===== src/rtl/interrupt_sequencer.sv =====
// Interrupt sequencer: gates controller interrupts onto the CPU request/ack handshake, tracks nested levels, and arbitrates the shared controller bus.
// Optional: define INTSEQ_ACK_TIMEOUT_EN to abandon unacknowledged requests after TIMEOUT_CYCLES and raise sticky ack_timeout.
module interrupt_sequencer #(
  parameter int NEST_DEPTH     = 4,
  parameter int TIMEOUT_CYCLES = 64
) (
  input  logic        clk,
  input  logic        rst_n,
  input  logic [11:0] next_interrupt,
  input  logic        boundary,
  input  logic        ie_set,
  input  logic        ie_clr,
  input  logic        iret,
  input  logic        int_ack,
  input  logic        sw_create,
  input  logic [11:0] sw_data,
  output logic        int_req,
  output logic [11:0] int_vector,
  output logic        ctrl_dismiss,
  output logic        ctrl_create,
  output logic [11:0] ctrl_data,
  output logic [11:0] cur_level,
`ifdef INTSEQ_ACK_TIMEOUT_EN
  output logic        ack_timeout,
`endif
  output logic        nest_err
);

  localparam logic [11:0] NONE = 12'o7777;
  localparam int DW = $clog2(NEST_DEPTH + 1);

  if (NEST_DEPTH < 1 || NEST_DEPTH > 8 || TIMEOUT_CYCLES < 1) begin : g_param_check
    $error("interrupt_sequencer: NEST_DEPTH must be 1..8 and TIMEOUT_CYCLES >= 1");
  end

  typedef enum logic [1:0] {IDLE, REQ, DISMISS, SETTLE} state_t;

  state_t          state, state_nxt;
  logic            ie;
  logic [DW-1:0]   depth;
  logic [11:0]     stack [2**DW];
  logic            sw_valid;
  logic [11:0]     sw_buf;
  logic            full, take, push, pop_ok, to_hit;

  assign full   = (depth == DW'(NEST_DEPTH));
  assign take   = ie && boundary && (next_interrupt != NONE) &&
                  (next_interrupt < cur_level) && !full;
  assign push   = (state == REQ) && int_ack;
  assign pop_ok = iret && (depth != '0);

`ifdef INTSEQ_ACK_TIMEOUT_EN
  localparam int TW = $clog2(TIMEOUT_CYCLES + 1);
  logic [TW-1:0] to_cnt;

  assign to_hit = (state == REQ) && !int_ack && (to_cnt == TW'(TIMEOUT_CYCLES - 1));

  always_ff @(posedge clk or negedge rst_n) begin
    if (!rst_n) begin
      to_cnt      <= '0;
      ack_timeout <= 1'b0;
    end else begin
      to_cnt <= (state == REQ && !to_hit) ? to_cnt + TW'(1) : '0;
      if (to_hit) ack_timeout <= 1'b1;
    end
  end
`else
  assign to_hit = 1'b0;
`endif

  // NOTE: every output and next_state gets a default first so no path through the case infers a latch.
  always_comb begin
    state_nxt    = state;
    int_req      = 1'b0;
    ctrl_dismiss = 1'b0;
    ctrl_create  = 1'b0;
    ctrl_data    = NONE;
    case (state)
      IDLE:    if (take) state_nxt = REQ;
      REQ: begin
        int_req = 1'b1;
        if (int_ack)     state_nxt = DISMISS;
        else if (to_hit) state_nxt = IDLE;
      end
      DISMISS: begin
        ctrl_dismiss = 1'b1;
        ctrl_data    = int_vector;
        state_nxt    = SETTLE;
      end
      SETTLE:  state_nxt = IDLE;
      default: state_nxt = IDLE;
    endcase
    // The software create yields the bus only to the dismiss.
    if (sw_valid && state != DISMISS) begin
      ctrl_create = 1'b1;
      ctrl_data   = sw_buf;
    end
  end

  // NOTE: state registers use non-blocking assignments so every flop samples pre-edge values.
  always_ff @(posedge clk or negedge rst_n) begin
    if (!rst_n) begin
      state      <= IDLE;
      int_vector <= '0;
      ie         <= 1'b0;
      cur_level  <= NONE;
      depth      <= '0;
      nest_err   <= 1'b0;
      sw_valid   <= 1'b0;
      sw_buf     <= '0;
    end else begin
      state <= state_nxt;
      if (state == IDLE && take) int_vector <= next_interrupt;

      if (ie_clr)      ie <= 1'b0;
      else if (ie_set) ie <= 1'b1;

      // Simultaneous pop and push leaves the stack top in place; only cur_level moves.
      if (pop_ok && push) begin
        cur_level <= int_vector;
      end else if (pop_ok) begin
        cur_level <= stack[depth - DW'(1)];
        depth     <= depth - DW'(1);
      end else if (push) begin
        cur_level <= int_vector;
        depth     <= depth + DW'(1);
      end
      if (iret && depth == '0) nest_err <= 1'b1;

      if (sw_create) begin
        sw_valid <= 1'b1;
        sw_buf   <= sw_data;
      end else if (ctrl_create) begin
        sw_valid <= 1'b0;
      end
    end
  end

  // NOTE: stack storage has no reset; depth alone says which entries are meaningful.
  always_ff @(posedge clk) begin
    if (push && !pop_ok) stack[depth] <= cur_level;
  end

endmodule


===== config.mk =====
export PLATFORM = ihp-sg13g2
export DESIGN_NAME = interrupt_sequencer
export DESIGN_NICKNAME = d
export VERILOG_FILES = /design/src/rtl/interrupt_sequencer.sv
export SDC_FILE = /design/constraint.sdc
export NUM_CORES = 1
export LEC_CHECK = 0
export BUFFER_PORTS_ARGS = -buffer_cell sg13g2_buf_2
export CORE_MARGIN = 20
export CORE_UTILIZATION = 40
export CTS_CLUSTER_SIZE = 7
export DETAILED_ROUTE_END_ITERATION = 7
export PLACE_DENSITY = 0.68
export SETUP_SLACK_MARGIN = 0.5
export SLEW_MARGIN = 20
export SYNTH_ARGS = -nofsm -noshare
export SYNTH_HDL_FRONTEND = slang
export SYNTH_SLANG_ARGS = --single-unit

===== constraint.sdc =====
create_clock -name clk -period 1.32 [get_ports clk]
set_input_delay 0.198 -clock clk [delete_from_list [all_inputs] [get_ports clk]]
set_output_delay 0.198 -clock clk [all_outputs]
set_load 0.02 [all_outputs]

==> results of run 1 <==
cell usage in the layout, fill, tap and decap left out, drive strengths merged, types with 7 or more instances in the layout:
cell type,n
tiehi,84
dfrbpq,128
nor2b,15
a221oi,18
a21oi,23
nand2b,15
mux2,27
nand2,114
nand3,16
inv,25
a21o,16
a22oi,8
or2,7
buf,325
o21ai,120
nor2,38
kinds of logic after synthesis:
family / count (synthesis) / synth area share [%]
buf+inv: 84 / 6.14
other cells: 1 / 0.0638
xor+xnor: 4 / 0.510
mux: 32 / 5.98
compound gates: 185 / 16.3
flops: 128 / 55.1
simple gates: 225 / 15.9
layer usage:
| layer | wire [um] | share of wire, % |
|---|---|---|
| Metal3 | 11900 | 36 |
| Metal2 | 18300 | 55 |
| Metal4 | 2880 | 8.7 |
| Metal5 | 6 | 0.018 |
state kept, by name (all words and copies together), names as in the netlist:
signal,flops
state,2
cur_level,12
ie,1
int_vector,12
stack,84
sw_valid,1
depth,3
nest_err,1
sw_buf,12
per-stage QoR:
stage | std cells | util, % | instance area, um^2 | total power [mW]
after global placement | 852 | 48.0 | 13200 | 11.5
final | 1009 | 68.0 | 18600 | 20.8
after detailed placement | 852 | 48.0 | 13200 | 11.6
after CTS | 968 | 61.8 | 16900 | 18.8
after floorplan | 742 | - | 12700 | 10.4
after global routing | 1009 | 68.0 | 18600 | 21.5
final timing paths:
| kind | end | slack [ps] | cells after the start |
|---|---|---|---|
| worst min-delay path | sw_buf[1] | 30 | 2 |
| worst max-delay path | int_vector[10] | -70 | 7 |
| min in group asynchronous | int_vector[10] | 110 | 1 |
| worst max register to register | int_vector[10] | -70 | 7 |
| max in group asynchronous | cur_level[6] | 780 | 3 |
| worst min register to register | stack[5][2] | 280 | 2 |
layout make-up:
| class | count | area share [%] |
|---|---|---|
| tie cells | 84 | 3.28 |
| multi-input cells | 446 | 26.2 |
| inverters | 25 | 1.36 |
| clock buffers | 51 | 8.16 |
| repair buffers | 275 | 27.0 |
| flip-flops and latches | 128 | 34.0 |
worst register-to-register path: cells and delay by family, from the launching register on:
family                 cells  stage delay (ps)
AO/OA/AOI/OAI              4              640
buffers and inverters      2              220
multiplexers               1              210
flip-flops                 1              200
repair_timing:
| action | 4_1_cts | 5_1_grt |
|---|---|---|
| pin swaps | 45 | 43 |
| resized for setup | 240 | 156 |
| gates cloned | 0 | 0 |
| setup buffers | 64 | 41 |
| setup endpoints to repair | 153 | 153 |
| hold buffers | 1 | 0 |
| endpoints found under the hold margin | 1 | 0 |
power breakdown:
part | internal [mW] | switching (mW) | total [mW]
Sequential | 6.90 | 0.729 | 7.63
Combinational | 4.54 | 3.47 | 8.02
Clock | 3.60 | 1.54 | 5.15
Total | 15.1 | 5.74 | 20.8
==> results.ini, run 1 <==
[outcome]
status = finished with violations
failed_checks = fanout limit, setup timing

[worst_setup_path]
arrival_ps = 1630
cpMostUsedCell = o21ai_1
reg2reg_from = cur_level[1]
critPathKind = flip-flop to flip-flop
crit_family = compound AO/OA/AOI/OAI gates
worstPathMaxFanout = 4
crit_chain = inv_4 -> a22oi_1 -> a221oi_1 -> o21ai_1 -> o21ai_1 -> buf_2 -> mux2_1
crit_required_ps = 1560
cp_slowest_cell = o21ai_1
cp-start-kind = flip-flop
slowest_delay_ps = 210
cp-startpoint = cur_level[1]
cp_num_buf_inv = 2
critPathCaptureType = flip-flop

[logic_synthesis]
yosysWarningCount = 1
synth_cells = 659
ys.flop_type = dfrbpq_1
netlist_area_um2 = 11400
synth-seq-cells = 128
synth_area_leaders = dfrbpq_1, o21ai_1, nand2_1, mux2_1, buf_1
synth_common_cells = dfrbpq_1, o21ai_1, nand2_1, buf_1, nor2_1
synthDominantCellAreaShare_pct = 55.1
syn_avg_cell_area_um2 = 17.3
yosys.cell_types.count = 32
yosysMostFrequentCell = dfrbpq_1
yosysSeqAreaShare_pct = 55.1
yosysTopAreaCell = dfrbpq_1

[timing]
clock.fmax_mhz = 720
clock_skew_ps = 10.3
setup_viol = 42
grt_setup_unrepaired = yes
hold_violations = 0
max_slew_margin_pct = 89.0
worst-slew-pin-transition_ps = 275
drv_fanout = 1
hold_slack_ps = 30.0
final.period_utilization_pct = 105
layout_setup_ws_ps = -69.5
finalCriticalPeriod_ps = 1390
drv_slew = 0
fin_tns_setup_ps = -1450

[pwr]
ir_drop_mv = 27.3
power_density_nw_per_um2 = 1120
p_leak_nw = 781

[floorplan]
die_w_um = 209
dieArea_um2 = 43600
initial_utilization_pct = 41.6
die_height_um = 209
ioPinCount = 72
core-area_um2 = 27400
num_rows = 43
tap_cells = 0

[grt]
grtUsageTotal_pct = 8.34
grt_use_metal3_pct = 12.4
grt_max_degree = 17
grt.busiest_layer = Metal2
grt_pass1_vias = 5903
use_metal2_pct = 21.8
metal4_usage_pct = 0.226
grt_overflow_total = 0
antenna_found_initial = 0
grt_pass1_wl_um = 40800

[clocking]
clock_latency_ps = 370
clkTransAtPathRegs_ps = 30
h-tree-depth = 5
clockBufferDepth = 3
tritoncts = built
root_buffer = buf_8
numCtsBuffers = 49
cts_sinks = 128

[drt]
num_vias = 6411
first_iter_violations = 551
first_pass_iters = 5
wl_per_cell_um = 32.8
detail_route.vias_per_cell = 6.35
drc_errors = 0
postRouteAntennaNets = 0
wirelength_um = 33100

[final_layout]
multi_input_area_um2 = 4880
n_antenna_cell = 0
nets = 1041
drive_gt1_share_pct = 41.9
seqCellArea_um2 = 6330
fillers = 1102
syn2layout_area_growth_pct = 63.5

[worst_hold_path]
worstHoldStart = sw_data[1]
hp-class = primary input to flip-flop

[placement]
place_congestion = 0.487
pre_cts_ws_ps = -46.2
port_buffers = 71
post-dp-hpwl_um = 17600

[job]
maxCapViolCount = 0

Power figures use the tool's default switching activity.
==> inputs of run 2 (changes only) <==
--- a/config.mk
+++ b/config.mk
@@ -5,7 +5,7 @@
 export SDC_FILE = /design/constraint.sdc
 export NUM_CORES = 1
 export LEC_CHECK = 0
-export BUFFER_PORTS_ARGS = -buffer_cell sg13g2_buf_2
+export BUFFER_PORTS_ARGS = -buffer_cell sg13g2_buf_4
 export CORE_MARGIN = 20
 export CORE_UTILIZATION = 40
 export CTS_CLUSTER_SIZE = 7
==> run 2 against run 1 <==
Effect of this change: the flow still finishes with violations (fanout limit, setup timing); wire length is 7.3% lower; fmax fell by 1.8%; worst setup slack got worse by 25 ps; die area unchanged; total power is 1.8% lower; sequential cell count did not move; first-iteration DRC count is 31% lower; combinational power down 3.5%; non-clock buffer count shrank 2; critical path depth rose by 1; sequential power is essentially flat; worst hold slack worse by 1.4 ps.
==> results.ini, run 2 (synthesized netlist as in run 1, its figures left out) <==
[drt]
postRouteAntennaNets = 0
detail_route.vias_per_cell = 6.09
wirelength_um = 30700
first_iter_violations = 381
wl_per_cell_um = 30.5
drc_errors = 0
first_pass_iters = 6
num_vias = 6130

[pwr]
power_density_nw_per_um2 = 1100
clkPwrFrac_pct = 24.9
p_switching_mw = 5.50
p_leak_nw = 778
pwr-share-comb_pct = 37.9
power_mw = 20.4
p_sw_share_pct = 26.9
ir_drop_mv = 14.4
seqPwrFrac_pct = 37.2
p_int_mw = 14.9

[grt]
grt_pass1_wl_um = 39500
antenna_found_initial = 0
grt_overflow_total = 0
grtUsageTotal_pct = 7.94
grt_pass1_vias = 5891
grt_max_degree = 17

[worst_setup_path]
cp-start-kind = flip-flop
arrival_ps = 1660
critPathCaptureType = flip-flop
crit_required_ps = 1570
worstPathMaxFanout = 8
critPathKind = flip-flop to flip-flop

[job]
maxCapViolCount = 0

[outcome]
status = finished with violations
failed_checks = fanout limit, setup timing

[clocking]
clockBufferDepth = 3
clkTransAtPathRegs_ps = 20
h-tree-depth = 5
tritoncts = built
root_buffer = buf_8
clock_latency_ps = 370
numCtsBuffers = 49
cts_sinks = 128

[timing]
clock.fmax_mhz = 707
drv_fanout = 1
max_slew_margin_pct = 87.7
grt_setup_unrepaired = yes
clock_skew_ps = 7.31
final.period_utilization_pct = 107
layout_setup_ws_ps = -94.4
hold_violations = 0
finalCriticalPeriod_ps = 1410
drv_slew = 0
setup_viol = 40
worst-slew-pin-transition_ps = 309

[placement]
port_buffers = 71
place_congestion = 0.486
post-dp-hpwl_um = 18200
pre_cts_ws_ps = -67.4

[final_layout]
top_register = stack
n_antenna_cell = 0
fillers = 1132
mostFrequentLayoutCell = buf_8
drive_gt1_share_pct = 40.8
syn2layout_area_growth_pct = 62.5
largest_reg_flops = 84
layout_common_cells = buf_8, o21ai_1, dfrbpq_1
nets = 1039

[worst_hold_path]
hp-class = primary input to flip-flop

[floorplan]
num_rows = 43
dieArea_um2 = 43600
die_height_um = 209
ioPinCount = 72
die_w_um = 209
tap_cells = 0
core-area_um2 = 27400
initial_utilization_pct = 41.6

==> run 2: layout make-up <==
cell class / count / area [um^2] / area share, %
flip-flops and latches: 128 / 6320 / 34.2
tie cells: 84 / 610 / 3.30
inverters: 25 / 241 / 1.30
multi-input cells: 446 / 4880 / 26.4
repair buffers: 273 / 4920 / 26.6
clock buffers: 51 / 1520 / 8.21
==> run 2: metal layers <==
layer	track usage (%)	routed length [um]
Metal2	21.0	17900
Metal5	0	20
Metal4	0	1590
Metal3	11.7	11200
==> run 2: repair_timing <==
action,4_1_cts,5_1_grt
setup buffers,54,47
hold endpoints to repair,1,5
setup endpoints to repair,155,155
hold buffers,1,5
pin swaps,24,47
gates resized for setup,212,146
==> run 2: critical path, stage by stage, from the launching register on <==
cell and delay (ps):
dfrbpq_2 220, nor2_2 50, and2_1 100, nor4_2 180, buf_1 140, nand3b_1 110
o21ai_1 110, buf_4 190, mux2_1 180
==> run 2: worst paths after layout <==
kind	slack [ps]	from	to	cells after the start
max	-90	depth[1]	int_vector[0]	8
min	30	sw_data[10]	sw_buf[10]	2
max reg2reg	-90	depth[1]	int_vector[0]	8
min reg2reg	280	stack[3][10]	stack[3][10]	2
max in group asynchronous	890	rst_n	nest_err	3
min in group asynchronous	40	rst_n	sw_buf[11]	1
==> run 2: power groups by stage <==
stage	Combinational, mW	Clock (mW)	Sequential (mW)
floorplan	3.12	0	7.30
global placement	4.40	0	7.44
detailed placement	4.50	0	7.47
CTS	5.79	5.07	7.57
global route	8.15	5.28	7.67
finish	7.74	5.08	7.60
==> run 2: per-stage QoR <==
step	hold WS [ps]	util (%)	cells	setup TNS [ps]	cell area (um^2)
detailed placement	274	49.6	849	-1260	13600
finish	28.6	67.5	1007	-1480	18500
floorplan	254	-	742	0	12700
global placement	271	49.6	849	-541	13600
CTS	1.50	61.2	955	0	16800
global route	7.33	67.5	1007	-6660	18500
==> inputs of run 3 (changes only) <==
--- a/config.mk
+++ b/config.mk
@@ -5,10 +5,11 @@
 export SDC_FILE = /design/constraint.sdc
 export NUM_CORES = 1
 export LEC_CHECK = 0
+export ABC_AREA = 1
 export BUFFER_PORTS_ARGS = -buffer_cell sg13g2_buf_4
 export CORE_MARGIN = 20
 export CORE_UTILIZATION = 40
-export CTS_CLUSTER_SIZE = 7
+export CTS_CLUSTER_SIZE = 6
 export DETAILED_ROUTE_END_ITERATION = 7
 export PLACE_DENSITY = 0.68
 export SETUP_SLACK_MARGIN = 0.5
==> run 3 against run 2 <==
Effect of this change: the flow still finishes with violations (fanout limit, setup timing); worst hold slack worse by 19 ps; critical path depth is 2 lower; cell count is 5.9% higher; sequential share of layout area is 1.2 points higher; total power is 2.1% higher; count of clock-buffer cells in the layout is 1 lower; sequential power is 8.9% higher; die area is 1.2% lower; sequential cell count stayed put; core utilization is 1.6 points lower; fmax is 3.3% higher; highest routed layer unchanged.
==> results.ini, run 3 <==
[clocking]
h-tree-depth = 5
cts_sinks = 128
clock_latency_ps = 390
clkTransAtPathRegs_ps = 30
numCtsBuffers = 49
clockBufferDepth = 3
root_buffer = buf_8
tritoncts = built

[final_layout]
design_area_um2 = 17900
fin_util_pct = 65.9
seqCellArea_um2 = 6330
multi_input_area_um2 = 4450
top_register = stack
mostFrequentLayoutCell = o21ai_1
syn2layout_area_growth_pct = 59.5
n_antenna_cell = 0
nets = 1099
largest_reg_flops = 84
drive_gt1_share_pct = 37.2
finalNonFillerCells = 1066
fillers = 1196
layout_common_cells = o21ai_1, buf_8, nand2_1

[placement]
port_buffers = 71
pre_cts_ws_ps = -51.4
dp.cells = 911
placed_cell_area_um2 = 13500
post-dp-hpwl_um = 20100
place_congestion = 0.500

[drt]
wl_metal4_um = 2800
wl_metal3_um = 12100
wirelength_um = 31600
wl_metal2_um = 16700
first_pass_iters = 4
highest_layer = Metal5
drc_errors = 0
detail_route.vias_per_cell = 6.14
num_vias = 6546
postRouteAntennaNets = 0
first_iter_violations = 491
wl_per_cell_um = 29.6

[worst_setup_path]
critPathKind = flip-flop to output port
worstPathMaxFanout = 3
critPathCaptureType = output port
reg2reg_depth = 12
crit_required_ps = 1120
arrival_ps = 1170
cp-start-kind = flip-flop

[logic_synthesis]
synth_common_cells = nand2_1, dfrbpq_1, o21ai_1, inv_1, nor2_1
yosysTopAreaCell = dfrbpq_1
yosysWarningCount = 1
yosysSeqAreaShare_pct = 55.9
synth_cells = 707
synth-seq-cells = 128
yosysMostFrequentCell = nand2_1
synthDominantCellAreaShare_pct = 55.9
yosys.cell_types.count = 29
netlist_area_um2 = 11200
ys.flop_type = dfrbpq_1
syn_avg_cell_area_um2 = 15.9
synth_area_leaders = dfrbpq_1, nand2_1, o21ai_1, nor2_1, inv_1

[floorplan]
dieArea_um2 = 43000
tap_cells = 0
die_height_um = 207
core-area_um2 = 27200
initial_utilization_pct = 41.3
ioPinCount = 72
die_w_um = 207
num_rows = 43

[timing]
max_slew_margin_pct = 89.4
clock_skew_ps = 24.5
grt_setup_unrepaired = yes
hold_violations = 0
fin_tns_setup_ps = -340
setup_viol = 16
drv_slew = 0
hold_slack_ps = 9.61
clock.fmax_mhz = 731
worst-slew-pin-transition_ps = 265
layout_setup_ws_ps = -48.8
finalCriticalPeriod_ps = 1370
final.period_utilization_pct = 104
drv_fanout = 1

[grt]
grt_max_degree = 17
grt_pass1_wl_um = 45100
grt_pass1_vias = 6247
grtUsageTotal_pct = 9.45
grt_overflow_total = 0
antenna_found_initial = 0

[pwr]
ir_drop_mv = 16.5
power_mw = 20.8
power_density_nw_per_um2 = 1170
p_leak_nw = 784

[worst_hold_path]
hp-class = primary input to flip-flop
holdPathStages = 3

[outcome]
status = finished with violations
failed_checks = fanout limit, setup timing

[job]
maxCapViolCount = 0

==> run 3: layout make-up <==
cell class / instances / area share [%]
sequential: 128 / 35.4
timing repair buffer: 277 / 24.9
multi-input combinational: 460 / 24.9
clock buffer: 50 / 8.45
tie: 84 / 3.41
inverter: 67 / 2.95
==> run 3: routing by layer <==
| metal | vias up | GRT usage, % |
|---|---|---|
| Metal4 | 5 | 0.533 |
| Metal1 | 3106 | - |
| Metal5 | - | 0 |
| Metal3 | 400 | 13.3 |
| Metal2 | 3035 | 25.4 |
==> run 3: logic make-up (layout without fill, tap and decap cells) <==
group,after synthesis,after routing,synth area share (%)
buf+inv,118,394,7.65
flops,128,128,55.9
compound gates,198,198,17.4
xor+xnor,1,1,0.129
simple gates,261,261,18.8
other cells,1,84,0.0647
==> run 3: repair_timing <==
action / 4_1_cts / 5_1_grt
hold buffers: 13 / 1
pin swaps: 35 / 24
endpoints found under the hold margin: 12 / 1
setup buffers: 76 / 15
setup endpoints to repair: 153 / 159
gates resized for setup: 242 / 57
==> run 3: worst paths after layout <==
path                                  to         startpoint  slack [ps]
max in group asynchronous   cur_level[1]              rst_n         870
setup / recovery            ctrl_data[8]           state[1]         -50
min in group asynchronous     sw_buf[11]              rst_n          40
hold / removal             int_vector[7]  next_interrupt[7]          10
setup reg to reg            cur_level[2]           depth[1]         -40
hold reg to reg             stack[4][10]       stack[4][10]         290
==> run 3: power by group <==
group / internal, mW / switching [mW]
clock: 3.60 / 1.53
combinational: 3.63 / 3.82
sequential: 7.44 / 0.835
total: 14.7 / 6.18
==> run 3: worst max-delay path, stage by stage, from the launching register on <==
cell      delay, ps
dfrbpq_2        200
inv_4            30
nor2_2          100
nor2b_2         100
buf_2           120
a22oi_1         110
buf_4           140
